### config.mk
export PLATFORM = ihp-sg13g2
export DESIGN_NAME = alu_driver
export DESIGN_NICKNAME = d
export VERILOG_FILES = /design/src/rtl/alu_driver.sv
export SDC_FILE = /design/constraint.sdc
export NUM_CORES = 1
export LEC_CHECK = 0
export ABC_AREA = 1
export BUFFER_PORTS_ARGS = -buffer_cell sg13g2_buf_2
export CORE_MARGIN = 20
export CORE_UTILIZATION = 55
export CTS_BUF_LIST = sg13g2_buf_4 sg13g2_buf_8 sg13g2_buf_16
export CTS_CLUSTER_DIAMETER = 30
export DETAILED_ROUTE_END_ITERATION = 10
export PLACE_DENSITY = 0.86
export REMOVE_ABC_BUFFERS = 1
export SLEW_MARGIN = 30
export SYNTH_ARGS = -nofsm -noshare
export SYNTH_HDL_FRONTEND = slang
export SYNTH_SLANG_ARGS = --single-unit
export TNS_END_PERCENT = 100
### constraint.sdc
create_clock -name clk_i -period 2 [get_ports clk_i]
set_input_delay 0.1 -clock clk_i [delete_from_list [all_inputs] [get_ports clk_i]]
set_output_delay 0.1 -clock clk_i [all_outputs]
set_load 0.1 [all_outputs]
### src/rtl/alu_driver.sv
// alu_driver: request/response wrapper that launches a multi-cycle ALU and aborts a stalled operation on timeout
module alu_driver #(
    parameter int N       = 4,
    parameter int TIMEOUT = 64
) (
    input  logic         clk_i,
    input  logic         rst_i,
    input  logic         req_valid_i,
    output logic         req_ready_o,
    input  logic [N-1:0] req_a_i,
    input  logic [N-1:0] req_b_i,
    output logic         start_o,
    input  logic         finished_i,
    output logic [N-1:0] a_o,
    output logic [N-1:0] b_o,
    input  logic [N-1:0] y_i,
    input  logic [N-1:0] x_i,
    output logic         rsp_valid_o,
    input  logic         rsp_ready_i,
    output logic [N-1:0] rsp_y_o,
    output logic [N-1:0] rsp_x_o,
    output logic         rsp_timeout_o,
    output logic [7:0]   op_count_o
);
    localparam int CW = $clog2(TIMEOUT);
    localparam logic [CW-1:0] LAST = CW'(TIMEOUT - 1);

    typedef enum logic [1:0] {IDLE, ISSUE, WAIT, RESPOND} state_t;

    state_t        state_q, state_d;
    logic [N-1:0]  a_q, a_d, b_q, b_d, y_q, y_d, x_q, x_d;
    logic          to_q, to_d;
    logic [CW-1:0] cnt_q, cnt_d;
    logic [7:0]    ops_q, ops_d;

    // State and datapath registers; reset abandons any operation in flight
    always_ff @(posedge clk_i or posedge rst_i) begin
        if (rst_i) begin
            state_q <= IDLE;
            a_q     <= '0;
            b_q     <= '0;
            y_q     <= '0;
            x_q     <= '0;
            to_q    <= 1'b0;
            cnt_q   <= '0;
            ops_q   <= '0;
        end else begin
            state_q <= state_d;
            a_q     <= a_d;
            b_q     <= b_d;
            y_q     <= y_d;
            x_q     <= x_d;
            to_q    <= to_d;
            cnt_q   <= cnt_d;
            ops_q   <= ops_d;
        end
    end

    // Next state: finished wins over the timeout on the last wait cycle; counter stops at LAST
    always_comb begin
        state_d = state_q;
        a_d     = a_q;
        b_d     = b_q;
        y_d     = y_q;
        x_d     = x_q;
        to_d    = to_q;
        cnt_d   = cnt_q;
        ops_d   = ops_q;
        unique case (state_q)
            IDLE: if (req_valid_i) begin
                a_d     = req_a_i;
                b_d     = req_b_i;
                state_d = ISSUE;
            end
            ISSUE: begin
                cnt_d   = '0;
                state_d = WAIT;
            end
            WAIT: if (finished_i) begin
                y_d     = y_i;
                x_d     = x_i;
                to_d    = 1'b0;
                state_d = RESPOND;
            end else if (cnt_q == LAST) begin
                y_d     = '0;
                x_d     = '0;
                to_d    = 1'b1;
                state_d = RESPOND;
            end else begin
                cnt_d = cnt_q + 1'b1;
            end
            RESPOND: if (rsp_ready_i) begin
                ops_d   = to_q ? ops_q : ops_q + 8'd1;
                state_d = IDLE;
            end
            default: state_d = IDLE;
        endcase
    end

    assign req_ready_o   = state_q == IDLE;
    assign start_o       = state_q == ISSUE;
    assign rsp_valid_o   = state_q == RESPOND;
    assign a_o           = a_q;
    assign b_o           = b_q;
    assign rsp_y_o       = y_q;
    assign rsp_x_o       = x_q;
    assign rsp_timeout_o = to_q;
    assign op_count_o    = ops_q;
endmodule

Word level (Yosys, flattened, before mapping)

Index checks and enable logic that the tools add are counted.

Register bits after elaboration: 33
Input port bits: 21

Reduce and logical (&&, ||, !) cells: 8
Mux-type cells: 13
Bitwise logic cells: 1
Add/sub/neg operators: 2
Equality and inequality tests: 9

Operator list:

| operator              | count |
|---|---|
| $mux W4               | 3 |
| $mux W6               | 2 |
| $pmux W6 S2           | 1 |
| $reduce_and A3 Y1     | 3 |
| $add A8 B1 Y8 const B | 1 |
| $mux W2               | 4 |
| $pmux W2 S4           | 1 |
| $add A6 B1 Y6 const B | 1 |
| $eq A6 B6 Y1 const B  | 1 |
| $ne A2 B2 Y1 const B  | 3 |
| $eq A2 B2 Y1 const B  | 2 |
| $reduce_and A2 Y1     | 2 |
| $reduce_bool A2 Y1    | 2 |
| $ne A3 B3 Y1 const B  | 1 |
| $eq A2 B1 Y1 const B  | 1 |
| $logic_not A2 Y1      | 1 |
| $mux W1               | 2 |
| $ne A2 B1 Y1 const B  | 1 |
| $not A1 Y1            | 1 |

Longest topological paths before layout

Gate-level depths: netlist of run 1.

Word-level depth: 4
Depth in mapped cells: 7
Mapped depth without buffers: 7

Worst setup path before layout of run 1

OpenSTA, ideal clock, no wires.

Kind: flip-flop to flip-flop
Start point: register state_q[0]
End point: register a_q[0] (netlist: a_o[0])
Path slack: 0.564 ns
Path buffers: 1
Required time: 1.876 ns
Cell stages (with the launch flop): 5
Data arrival time: 1.312 ns
Cell sequence: dfrbpq_1 -> nor2_1 -> nand2_1 -> buf_1 -> mux2_1

Longest elaborated chain between the ends: 2

RTL lines:

| element                            | line | text |
|---|---|---|
| start: declaration                 | 30   | `state_t state_q, state_d;` |
| start signal: assignment           | 48   | `state_q <= state_d;` |
| $logic_not A2 Y1                   | --   |  |
| net req_ready_o                    | 9    | `output logic req_ready_o,` |
| $reduce_and A2 Y1 (no source line) | --   |  |
| end signal: assignment             | 40   | `a_q <= '0;` |
| end signal: assignment             | 49   | `a_q <= a_d;` |
| end: declaration                   | 31   | `logic [N-1:0] a_q, a_d, b_q, b_d, y_q, y_d, x_q, x_d;` |

The timed path passes the listed nets, and every way through them passes these cells.
A chain may end at the register's enable or synchronous reset.

Worst setup path in the final report of run 1

Start point: register state_q[1]
End point: output start_o

Longest elaborated chain between the ends: 1

RTL lines:

| element          | line | text |
|---|---|---|
| $eq A2 B1 Y1     | 101  | `assign start_o = state_q == ISSUE;` |
| end: declaration | 12   | `output logic start_o,` |

Every way passes these cells.

==> results of run 1 <==
-- layout by cell type, fill, tap and decap left out, drive strengths merged --
master,n
and2,1
inv,29
buf,63
dfrbpq,33
nand2b,1
xnor2,6
mux2,8
o21ai,9
nand2,27
xor2,2
nor2b,2
nor2,10
nand4,1
nor3,5
a21oi,2
nand3,13
-- worst paths after layout --
kind                                           startpoint                   endpoint  slack [ns]  cells past startpoint
worst max-delay path               state_q[1]$_DFFE_PP0P_                    start_o        0.92                      4
worst min-delay path                               y_i[0]     rsp_y_o[0]$_DFFE_PP0P_        0.06                      3
worst max register to register       cnt_q[0]$_DFFE_PP0P_     rsp_y_o[2]$_DFFE_PP0P_        0.95                      8
worst min register to register  op_count_o[7]$_DFFE_PP0P_  op_count_o[7]$_DFFE_PP0P_        0.28                      1
max in group asynchronous                           rst_i       cnt_q[2]$_DFFE_PP0P_        1.29                      4
min in group asynchronous                           rst_i         b_o[1]$_DFFE_PP0P_        0.21                      2
-- registers in the layout (all words and copies together), names as in the netlist --
register       cells
a_o                4
rsp_x_o            4
rsp_y_o            4
state_q            2
op_count_o         8
cnt_q              6
b_o                4
rsp_timeout_o      1
-- report_power, final --
| part | switching, mW | internal [mW] |
|---|---|---|
| Sequential | 0.111 | 1.24 |
| Combinational | 1.07 | 0.280 |
| Clock | 0.159 | 0.175 |
| Total | 1.34 | 1.70 |
-- metal layers --
layer | share of wire | up-vias | track usage
Metal4 | 0.011 | 0 | 0
Metal1 | - | 613 | -
Metal5 | 0 | - | 0
Metal2 | 0.53 | 504 | 0.158
Metal3 | 0.46 | 12 | 0.0964
-- synthesized netlist by cell type --
| library cell | count | area share |
|---|---|---|
| nand2_1 | 24 | 0.067 |
| nand3_1 | 13 | 0.045 |
| inv_1 | 22 | 0.046 |
| nor3_1 | 3 | 0.010 |
| buf_1 | 1 | 0.0028 |
| nand2_2 | 3 | 0.013 |
| nor2_1 | 9 | 0.025 |
| nor2_2 | 1 | 0.0042 |
| xnor2_1 | 6 | 0.033 |
| nand2b_1 | 1 | 0.0035 |
| xor2_1 | 2 | 0.011 |
| o21ai_1 | 9 | 0.031 |
| nand4_1 | 1 | 0.0042 |
| and2_1 | 1 | 0.0035 |
| nor3_2 | 2 | 0.013 |
| a21oi_1 | 2 | 0.0069 |
| nor2b_1 | 2 | 0.0069 |
| mux2_1 | 8 | 0.056 |
| dfrbpq_1 | 33 | 0.62 |
-- worst register-to-register path, stage delays in order, from the launching register on --
cell      delay [ns]
dfrbpq_1        0.22
nand2_2         0.08
nor3_2          0.12
nand3_1         0.12
nand2_1         0.06
nand2_2         0.06
buf_1           0.14
nand2_1         0.06
o21ai_1         0.06
-- stage by stage --
stage,utilization,power [mW],setup slack [ns],std cells
floorplan,-,2.42,0.326,142
global placement,0.699,2.69,1.02,196
detailed placement,0.699,2.72,0.949,196
CTS,0.738,3.05,0.914,212
global route,0.738,3.15,0.814,212
finish,0.738,3.04,0.920,212
-- cell families after synthesis --
kind of cell	after synthesis	synth area share
AND/OR/NAND/NOR	60	0.194
XOR/XNOR	8	0.0444
buffers and inverters	23	0.0486
flip-flops	33	0.619
AO/OA/AOI/OAI	11	0.0382
multiplexers	8	0.0556
-- area by class of cell --
type / count / area, sq um
Sequential cell: 33 / 1620
Fill cell: 198 / 1160
Multi-Input combinational cell: 87 / 869
Timing Repair Buffer: 54 / 479
Clock buffer: 9 / 131
Inverter: 22 / 120
Clock inverter: 7 / 38.1
==> impl_metrics.py, run 1 <==
metrics = {
    "floorplanning": {
        "fp-row-count": 17,
        "die_area_sq_um": 11900,
        "tap_cells": 0,
        "core_region_area_sq_um": 4410,
        "die_y_um": 109,
        "ios": 49,
        "start_util": 0.592,
        "die_x_um": 109,
    },
    "cts": {
        "cts-root-buf": "buf_4",
        "cts_hold_buffers": 0,
        "clock_latency_ns": 0.22,
        "cts_resized": 0,
        "tritoncts": "built",
        "cts.path.max_buffers": 2,
        "clock-sinks": 33,
        "path_clk_slew_ns": 0.04,
        "postCtsSetupRepairBufs": 0,
        "numCtsBuffers": 9,
        "htreeDepth": 3,
    },
    "global_route": {
        "grt_pass1_vias": 1202,
        "grt_usage": 0.0617,
        "grt_pass1_wl_mm": 7.76,
        "grt_overflow": 0,
        "grt_max_degree": 9,
        "antenna_found_initial": 0,
    },
    "cells_and_area": {
        "area_delta_synth_final_pct": 24.5,
        "diodes": 0,
        "final_nets": 228,
        "stdcell_area_sq_um": 3250,
        "layout-drive-gt1-share": 0.297,
    },
    "drt": {
        "viasPerCell": 5.33,
        "wl_metal4_um": 56,
        "wl_metal3_mm": 2.25,
        "drtAntennaViolNets": 0,
        "drt-initial-drc-count": 66,
        "num_vias": 1129,
        "wl_metal2_mm": 2.57,
        "dr.pass1.iters": 4,
        "drc": 0,
        "wire_per_inst_um": 23.0,
        "wirelength_mm": 4.88,
    },
    "sta": {
        "finalSetupViolCount": 0,
        "relSlewSlack": 0.892,
        "finClkSkew_ns": 0.00577,
        "clock.fmax_mhz": 926,
        "tightest_slew_ns": 0.270,
        "slew_viol_final": 0,
        "fin_hold_ws_ns": 0.0588,
        "fin_crit_sh": 0.540,
        "rsz0062_at_grt": "no",
        "hold_violations": 0,
        "fin_setup_tns_ns": 0,
        "fanout_violations": 0,
        "fin_crit_ns": 1.08,
    },
    "critical_path": {
        "crit_buf_inv": 3,
        "worst_path_most_repeated_cell": "inv_1",
        "cpPeakStageDelay_ns": 0.23,
        "worstSetupPathType": "reg -> out",
        "critPathCaptureType": "primary output",
        "worst_setup_path_start_kind": "flip-flop",
        "critPathRequiredTime_ns": 1.90,
        "crit_family": "buffers and inverters",
        "cp.arrival_ns": 0.98,
        "path_max_fanout": 8,
        "cp_cell_sequence": "inv_1 > nand2_1 > inv_1 > buf_2",
        "cp_slowest_cell": "buf_2",
    },
    "logic_synthesis": {
        "syn_avg_cell_area_sq_um": 18.3,
        "yosysSeqAreaShare": 0.619,
        "synth.distinct_cells": 19,
        "synth_area_sq_um": 2610,
        "yosysWarnings": 1,
        "yosys_register_bits": 33,
        "syn_inst": 143,
    },
    "status": {
        "status": "complete, no violations",
    },
    "job": {
        "timing.max_cap.violations": 0,
    },
    "power_and_ir_drop": {
        "p_leak_nw": 93.1,
        "peakVddDrop_uv": 9320,
        "p_per_area_nw_per_um2": 934,
    },
    "min_path": {
        "holdCritPathClass": "in -> reg",
    },
    "placed_design": {
        "place_area_sq_um": 3080,
        "dpl.hpwl_mm": 3.99,
        "routabilityCongestion": 0.561,
        "io_buffers": 48,
    },
}
Power figures use the tool's default switching activity.
==> run 2, diff against run 1 <==
ABC_AREA = 0   (was 1)
CORE_UTILIZATION = 46   (was 55)
PLACE_DENSITY = 0.77   (was 0.86)
clock period = 0.9 ns   (was 2 ns; I/O delays follow)
==> run 2 against run 1 <==
The run now ends with negative setup slack unresolved. Register-to-register slack lost 0.99 ns. Sequential share of layout area shrank 5.8 points. Design area grew 14%. Sequential power grew 130%. Critical endpoint is now op_count_o[5]$_DFFE_PP0P_.
==> impl_metrics.py, run 2 <==
metrics = {
    "critical_path": {
        "worstSetupEndpoint": "op_count_o[5]$_DFFE_PP0P_",
        "r2r_start": "rsp_timeout_o$_DFFE_PP0P_",
        "r2r_cells": 5,
        "crit_path_start": "rsp_timeout_o$_DFFE_PP0P_",
        "critPathRequiredTime_ns": 0.99,
        "r2r_slack_ns": -0.04,
        "worst_setup_path_start_kind": "flip-flop",
        "path_max_fanout": 3,
        "critPathCaptureType": "flip-flop",
        "worstReg2RegEnd": "op_count_o[5]$_DFFE_PP0P_",
        "cp.arrival_ns": 1.03,
        "worstSetupPathType": "reg -> reg",
    },
    "drt": {
        "drc": 0,
        "num_vias": 1331,
        "wirelength_mm": 5.94,
        "dr.pass1.iters": 4,
        "drtAntennaViolNets": 0,
        "viasPerCell": 5.76,
        "drt-initial-drc-count": 88,
        "wire_per_inst_um": 25.7,
    },
    "logic_synthesis": {
        "syn_avg_cell_area_sq_um": 20.2,
        "synthXorXnorAreaFrac": 0.0436,
        "synth.distinct_cells": 24,
        "synthSimpleGateAreaFrac": 0.168,
        "synth_comb_area_leader": "simple AND/OR/NAND/NOR gates",
        "yosys_register_bits": 33,
        "yosysWarnings": 1,
        "yosys-top-cells-count": "dfrbpq_1, and2_1, nand2_1",
        "synth_area_sq_um": 2660,
        "synth.most_common_cell": "dfrbpq_1",
        "yosysSeqAreaShare": 0.607,
        "yosys.area.top_type": "dfrbpq_1",
        "yosys-mux-area-fraction": 0.0545,
        "synth_compound_area_frac": 0.102,
        "synth_top_area_frac": 0.607,
        "synth.area.top_cells": "dfrbpq_1, mux2_1, a21o_1, and2_1, xnor2_1",
        "synth_top_flop_cell": "dfrbpq_1",
        "syn_inst": 132,
    },
    "floorplanning": {
        "fp-row-count": 19,
        "tap_cells": 0,
        "core_region_area_sq_um": 5450,
        "die_y_um": 116,
        "start_util": 0.489,
        "die_area_sq_um": 13500,
        "ios": 49,
        "die_x_um": 116,
    },
    "cts": {
        "path_clk_slew_ns": 0.04,
        "clock-sinks": 33,
        "tritoncts": "built",
        "htreeDepth": 3,
        "numCtsBuffers": 9,
        "cts-root-buf": "buf_4",
        "clock_latency_ns": 0.21,
        "cts.path.max_buffers": 2,
    },
    "cells_and_area": {
        "postLayoutCoreUtil": 0.683,
        "largest_register_ff_count": 8,
        "instances_no_fill": 231,
        "most-common-layout-cells": "buf_2, buf_1, dfrbpq_1",
        "layout_commonest_cell": "buf_2",
        "diodes": 0,
        "area_delta_synth_final_pct": 39.8,
        "layout-drive-gt1-share": 0.390,
        "final_nets": 247,
    },
    "min_path": {
        "holdCritPathClass": "in -> reg",
        "hold_path_depth": 2,
    },
    "sta": {
        "finClkSkew_ns": 0.00433,
        "slew_viol_final": 0,
        "fin_crit_ns": 0.936,
        "rsz0062_at_grt": "yes",
        "relSlewSlack": 0.911,
        "fanout_violations": 0,
        "hold_violations": 0,
        "fin_crit_sh": 1.04,
        "fin_ws_ns": -0.0358,
        "tightest_slew_ns": 0.223,
        "finalSetupViolCount": 3,
        "clock.fmax_mhz": 1070,
    },
    "power_and_ir_drop": {
        "clkPwrFrac": 0.101,
        "power_mw": 7.26,
        "switching_share": 0.418,
        "p_comb_frac": 0.478,
        "peakVddDrop_uv": 8420,
        "seq_power_share": 0.420,
        "p_leak_nw": 136,
        "p_per_area_nw_per_um2": 1950,
        "switching_power_mw": 3.03,
        "internal_power_mw": 4.22,
    },
    "global_route": {
        "antenna_found_initial": 0,
        "grt_overflow": 0,
        "grt_usage": 0.0605,
        "grt_pass1_vias": 1340,
        "grt_pass1_wl_mm": 8.94,
        "grt_max_degree": 9,
    },
    "placed_design": {
        "place_ws_ns": -0.0727,
        "placedCellCount": 204,
        "routabilityCongestion": 0.584,
        "dpl.hpwl_mm": 4.40,
        "io_buffers": 48,
    },
    "status": {
        "status": "finished with violations",
        "violations": "negative setup slack",
    },
    "job": {
        "timing.max_cap.violations": 0,
    },
}
## run 2: layout make-up
| cell class | instances | area (sq um) |
|---|---|---|
| clock inverters | 7 | 38.1 |
| clock buffers | 9 | 131 |
| fillers | 255 | 1730 |
| multi-input cells | 89 | 1010 |
| flip-flops and latches | 33 | 1630 |
| inverters | 7 | 41.7 |
| repair buffers | 86 | 873 |
## run 2: repair_timing
action | in CTS | in global routing
cloned | 0 | 0
pin swaps | 3 | 21
setup buffers | 3 | 7
resized for setup | 13 | 17
endpoints found under the setup margin | 20 | 30
hold buffers | 1 | 0
endpoints found under the hold margin | 1 | 0
## run 2: cells by family after synthesis
logic type	count (synthesis)
AOI/OAI and AO/OA	24
xor gates and xnor gates	8
buffers and inverters	10
DFF	33
muxes	8
and+or+nand+nor	49
## run 2: per-layer routing
metal   wire length (um)  vias to the layer above  global-route usage
Metal5                 0                        -                   0
Metal4               294                        0                   0
Metal3              2460                       49              0.0878
Metal2              3190                      612               0.164
Metal1                 -                      670                   -
## run 2: power groups by stage
stage	registers [mW]	clock network (mW)	logic, mW
after global placement	3.00	0	3.14
after detailed placement	3.04	0	3.18
after CTS	3.02	0.760	3.33
after global routing	3.10	0.829	3.63
final	3.05	0.736	3.47
after floorplan	4.61	0	0.774
## run 2: critical path, cell delays in order (launching register included)
cell      delay, ns
dfrbpq_2       0.19
nand2b_2       0.11
nor4_2         0.21
buf_2          0.15
nand2_2        0.06
xnor2_1        0.09
## run 2: how the worst min path moves through the flow
stage                      startpoint                      to  slack [ns]
after floorplan           rsp_ready_i  state_q[1]$_DFFE_PP0P_        0.12
after global placement    rsp_ready_i  state_q[0]$_DFFE_PP0P_        0.23
after detailed placement  rsp_ready_i  state_q[1]$_DFFE_PP0P_        0.21
after CTS                 rsp_ready_i  state_q[0]$_DFFE_PP0P_      0.0003
after global routing       req_b_i[3]      b_o[3]$_DFFE_PP0P_       0.002
final                     rsp_ready_i  state_q[0]$_DFFE_PP0P_        0.01
## run 2: stage by stage
step / cell area, sq um / hold WS, ns / TNS, ns
finish: 3720 / 0.0148 / -0.0447
global route: 3720 / 0.00177 / -0.701
CTS: 3590 / 0.000253 / 0
detailed placement: 3310 / 0.213 / -0.527
global placement: 3310 / 0.225 / -0.00736
floorplan: 2630 / 0.120 / -4.43
==> run 3, diff against run 2 <==
CORE_ASPECT_RATIO = 1.4   (was not set)
==> run 3 against run 2 <==
The run still ends with negative setup slack unresolved. Non-clock buffer count did not move. Power decreased by 1.7%. Count of clock-buffer cells in the layout is the same. Clock power barely moved. Fmax increased by 0.62%. Sequential share of layout area is 0.10 points lower. Register-to-register slack about the same. Critical path depth did not move. Sequential power decreased by 1%. Global-route usage barely moved.
==> impl_metrics.py, run 3 (synthesis results as in run 2) <==
metrics = {
    "power_and_ir_drop": {
        "p_per_area_nw_per_um2": 1930,
        "power_mw": 7.13,
        "internal_power_mw": 4.11,
        "switching_share": 0.424,
        "peakVddDrop_uv": 15700,
        "switching_power_mw": 3.02,
        "p_comb_frac": 0.474,
        "p_leak_nw": 140,
        "seq_power_share": 0.422,
        "clkPwrFrac": 0.104,
    },
    "sta": {
        "fanout_violations": 0,
        "fin_ws_ns": -0.0301,
        "finClkSkew_ns": 0.00383,
        "relSlewSlack": 0.911,
        "fin_setup_tns_ns": -0.0408,
        "hold_violations": 0,
        "fin_crit_sh": 1.03,
        "fin_crit_ns": 0.930,
        "clock.fmax_mhz": 1080,
        "rsz0062_at_grt": "yes",
        "slew_viol_final": 0,
        "tightest_slew_ns": 0.223,
        "finalSetupViolCount": 3,
    },
    "critical_path": {
        "cp.arrival_ns": 1.02,
        "path_max_fanout": 4,
        "critPathCaptureType": "flip-flop",
        "critPathRequiredTime_ns": 0.99,
        "worst_setup_path_start_kind": "flip-flop",
        "worstSetupPathType": "reg -> reg",
    },
    "drt": {
        "wl_metal3_mm": 2.16,
        "wl_metal2_mm": 3.54,
        "num_vias": 1270,
        "drtAntennaViolNets": 0,
        "viasPerCell": 5.50,
        "wire_per_inst_um": 25.4,
        "wirelength_mm": 5.87,
        "drc": 0,
        "wl_metal4_um": 164,
        "drt-initial-drc-count": 79,
        "dr.pass1.iters": 4,
    },
    "floorplanning": {
        "ios": 49,
        "die_y_um": 130,
        "start_util": 0.480,
        "tap_cells": 0,
        "fp-row-count": 23,
        "core_region_area_sq_um": 5550,
        "die_area_sq_um": 13600,
        "die_x_um": 104,
    },
    "global_route": {
        "grt_max_degree": 9,
        "grt_overflow": 0,
        "grt_pass1_vias": 1268,
        "antenna_found_initial": 0,
        "grt_usage": 0.0600,
        "grt_pass1_wl_mm": 8.68,
    },
    "cts": {
        "htreeDepth": 3,
        "cts.path.max_buffers": 2,
        "cts-root-buf": "buf_4",
        "tritoncts": "built",
        "clock_latency_ns": 0.22,
        "clock-sinks": 33,
        "path_clk_slew_ns": 0.04,
        "numCtsBuffers": 9,
    },
    "job": {
        "timing.max_cap.violations": 0,
    },
    "cells_and_area": {
        "layout-drive-gt1-share": 0.390,
        "stdcell_area_sq_um": 3710,
        "area_delta_synth_final_pct": 39.2,
        "largest_register_ff_count": 8,
        "final_nets": 247,
        "instances_no_fill": 231,
        "layout_commonest_cell": "buf_2",
        "most-common-layout-cells": "buf_2, dfrbpq_1, buf_1",
        "diodes": 0,
    },
    "placed_design": {
        "io_buffers": 48,
        "routabilityCongestion": 0.544,
        "dpl.hpwl_mm": 4.53,
        "place_area_sq_um": 3310,
        "placedCellCount": 203,
    },
    "status": {
        "violations": "negative setup slack",
        "status": "finished with violations",
    },
    "min_path": {
        "holdCritPathClass": "in -> reg",
    },
}
[run 3: changes by cell type in the layout (fill, tap and decap cells not counted), moves of 3 or more]
cell | previous run | this run
dfrbpq_2 | 9 | 3
dfrbpq_1 | 24 | 30
buf_2 | 47 | 53
buf_1 | 28 | 25
buf_8 | 9 | 3
[run 3: cell type report]
cell class                 instances  area, sq um
fill                             279         1850
inverter                           7         39.9
multi-input combinational         89         1030
clock buffer                       9          131
sequential                        33         1620
timing repair buffer              86          840
clock inverter                     7         38.1
[run 3: per-stage QoR]
stage / hold WS (ns) / utilization / setup WS [ns]
floorplan: 0.120 / - / -0.344
global placement: 0.218 / 0.597 / -0.0164
detailed placement: 0.221 / 0.597 / -0.0353
CTS: 0.0161 / 0.642 / -0.0339
global route: 0.00281 / 0.668 / -0.0693
finish: 0.0221 / 0.668 / -0.0301
[run 3: path summary, 6_finish.rpt]
path | startpoint | end | slack [ns] | cells after the start
max | state_q[0]$_DFFE_PP0P_ | op_count_o[4]$_DFFE_PP0P_ | -0.03 | 5
min | req_a_i[0] | a_o[0]$_DFFE_PP0P_ | 0.02 | 2
max reg2reg | state_q[0]$_DFFE_PP0P_ | op_count_o[4]$_DFFE_PP0P_ | -0.03 | 5
min reg2reg | op_count_o[7]$_DFFE_PP0P_ | op_count_o[7]$_DFFE_PP0P_ | 0.28 | 1
max in group asynchronous | rst_i | op_count_o[6]$_DFFE_PP0P_ | 0.44 | 3
min in group asynchronous | rst_i | rsp_timeout_o$_DFFE_PP0P_ | 0.17 | 2
[run 3: power by group through the flow]
stage | Combinational (mW) | Clock, mW | Sequential [mW]
finish | 3.38 | 0.739 | 3.01
global route | 3.53 | 0.817 | 3.05
CTS | 3.28 | 0.751 | 3.00
detailed placement | 3.21 | 0 | 3.02
global placement | 3.15 | 0 | 2.99
floorplan | 0.774 | 0 | 4.61
[run 3: metal layers]
metal | up-vias | global-route usage | part of all wire
Metal1 | 670 | - | -
Metal5 | - | 0 | 0
Metal3 | 40 | 0.0803 | 0.37
Metal4 | 0 | 0 | 0.028
Metal2 | 560 | 0.171 | 0.60
[run 3: worst max-delay path: stages, from the launching register on]
cell and delay [ns]:
dfrbpq_2 0.22, nand2_2 0.08, nor4_2 0.21, buf_2 0.14
buf_1 0.07, xor2_1 0.09
[run 3: repair_timing]
action	4_1_cts	5_1_grt
resized for setup	6	20
gates cloned	0	0
setup buffers	2	8
pin swaps	2	18
setup endpoints to repair	14	31
hold buffers	2	0
endpoints found under the hold margin	1	0
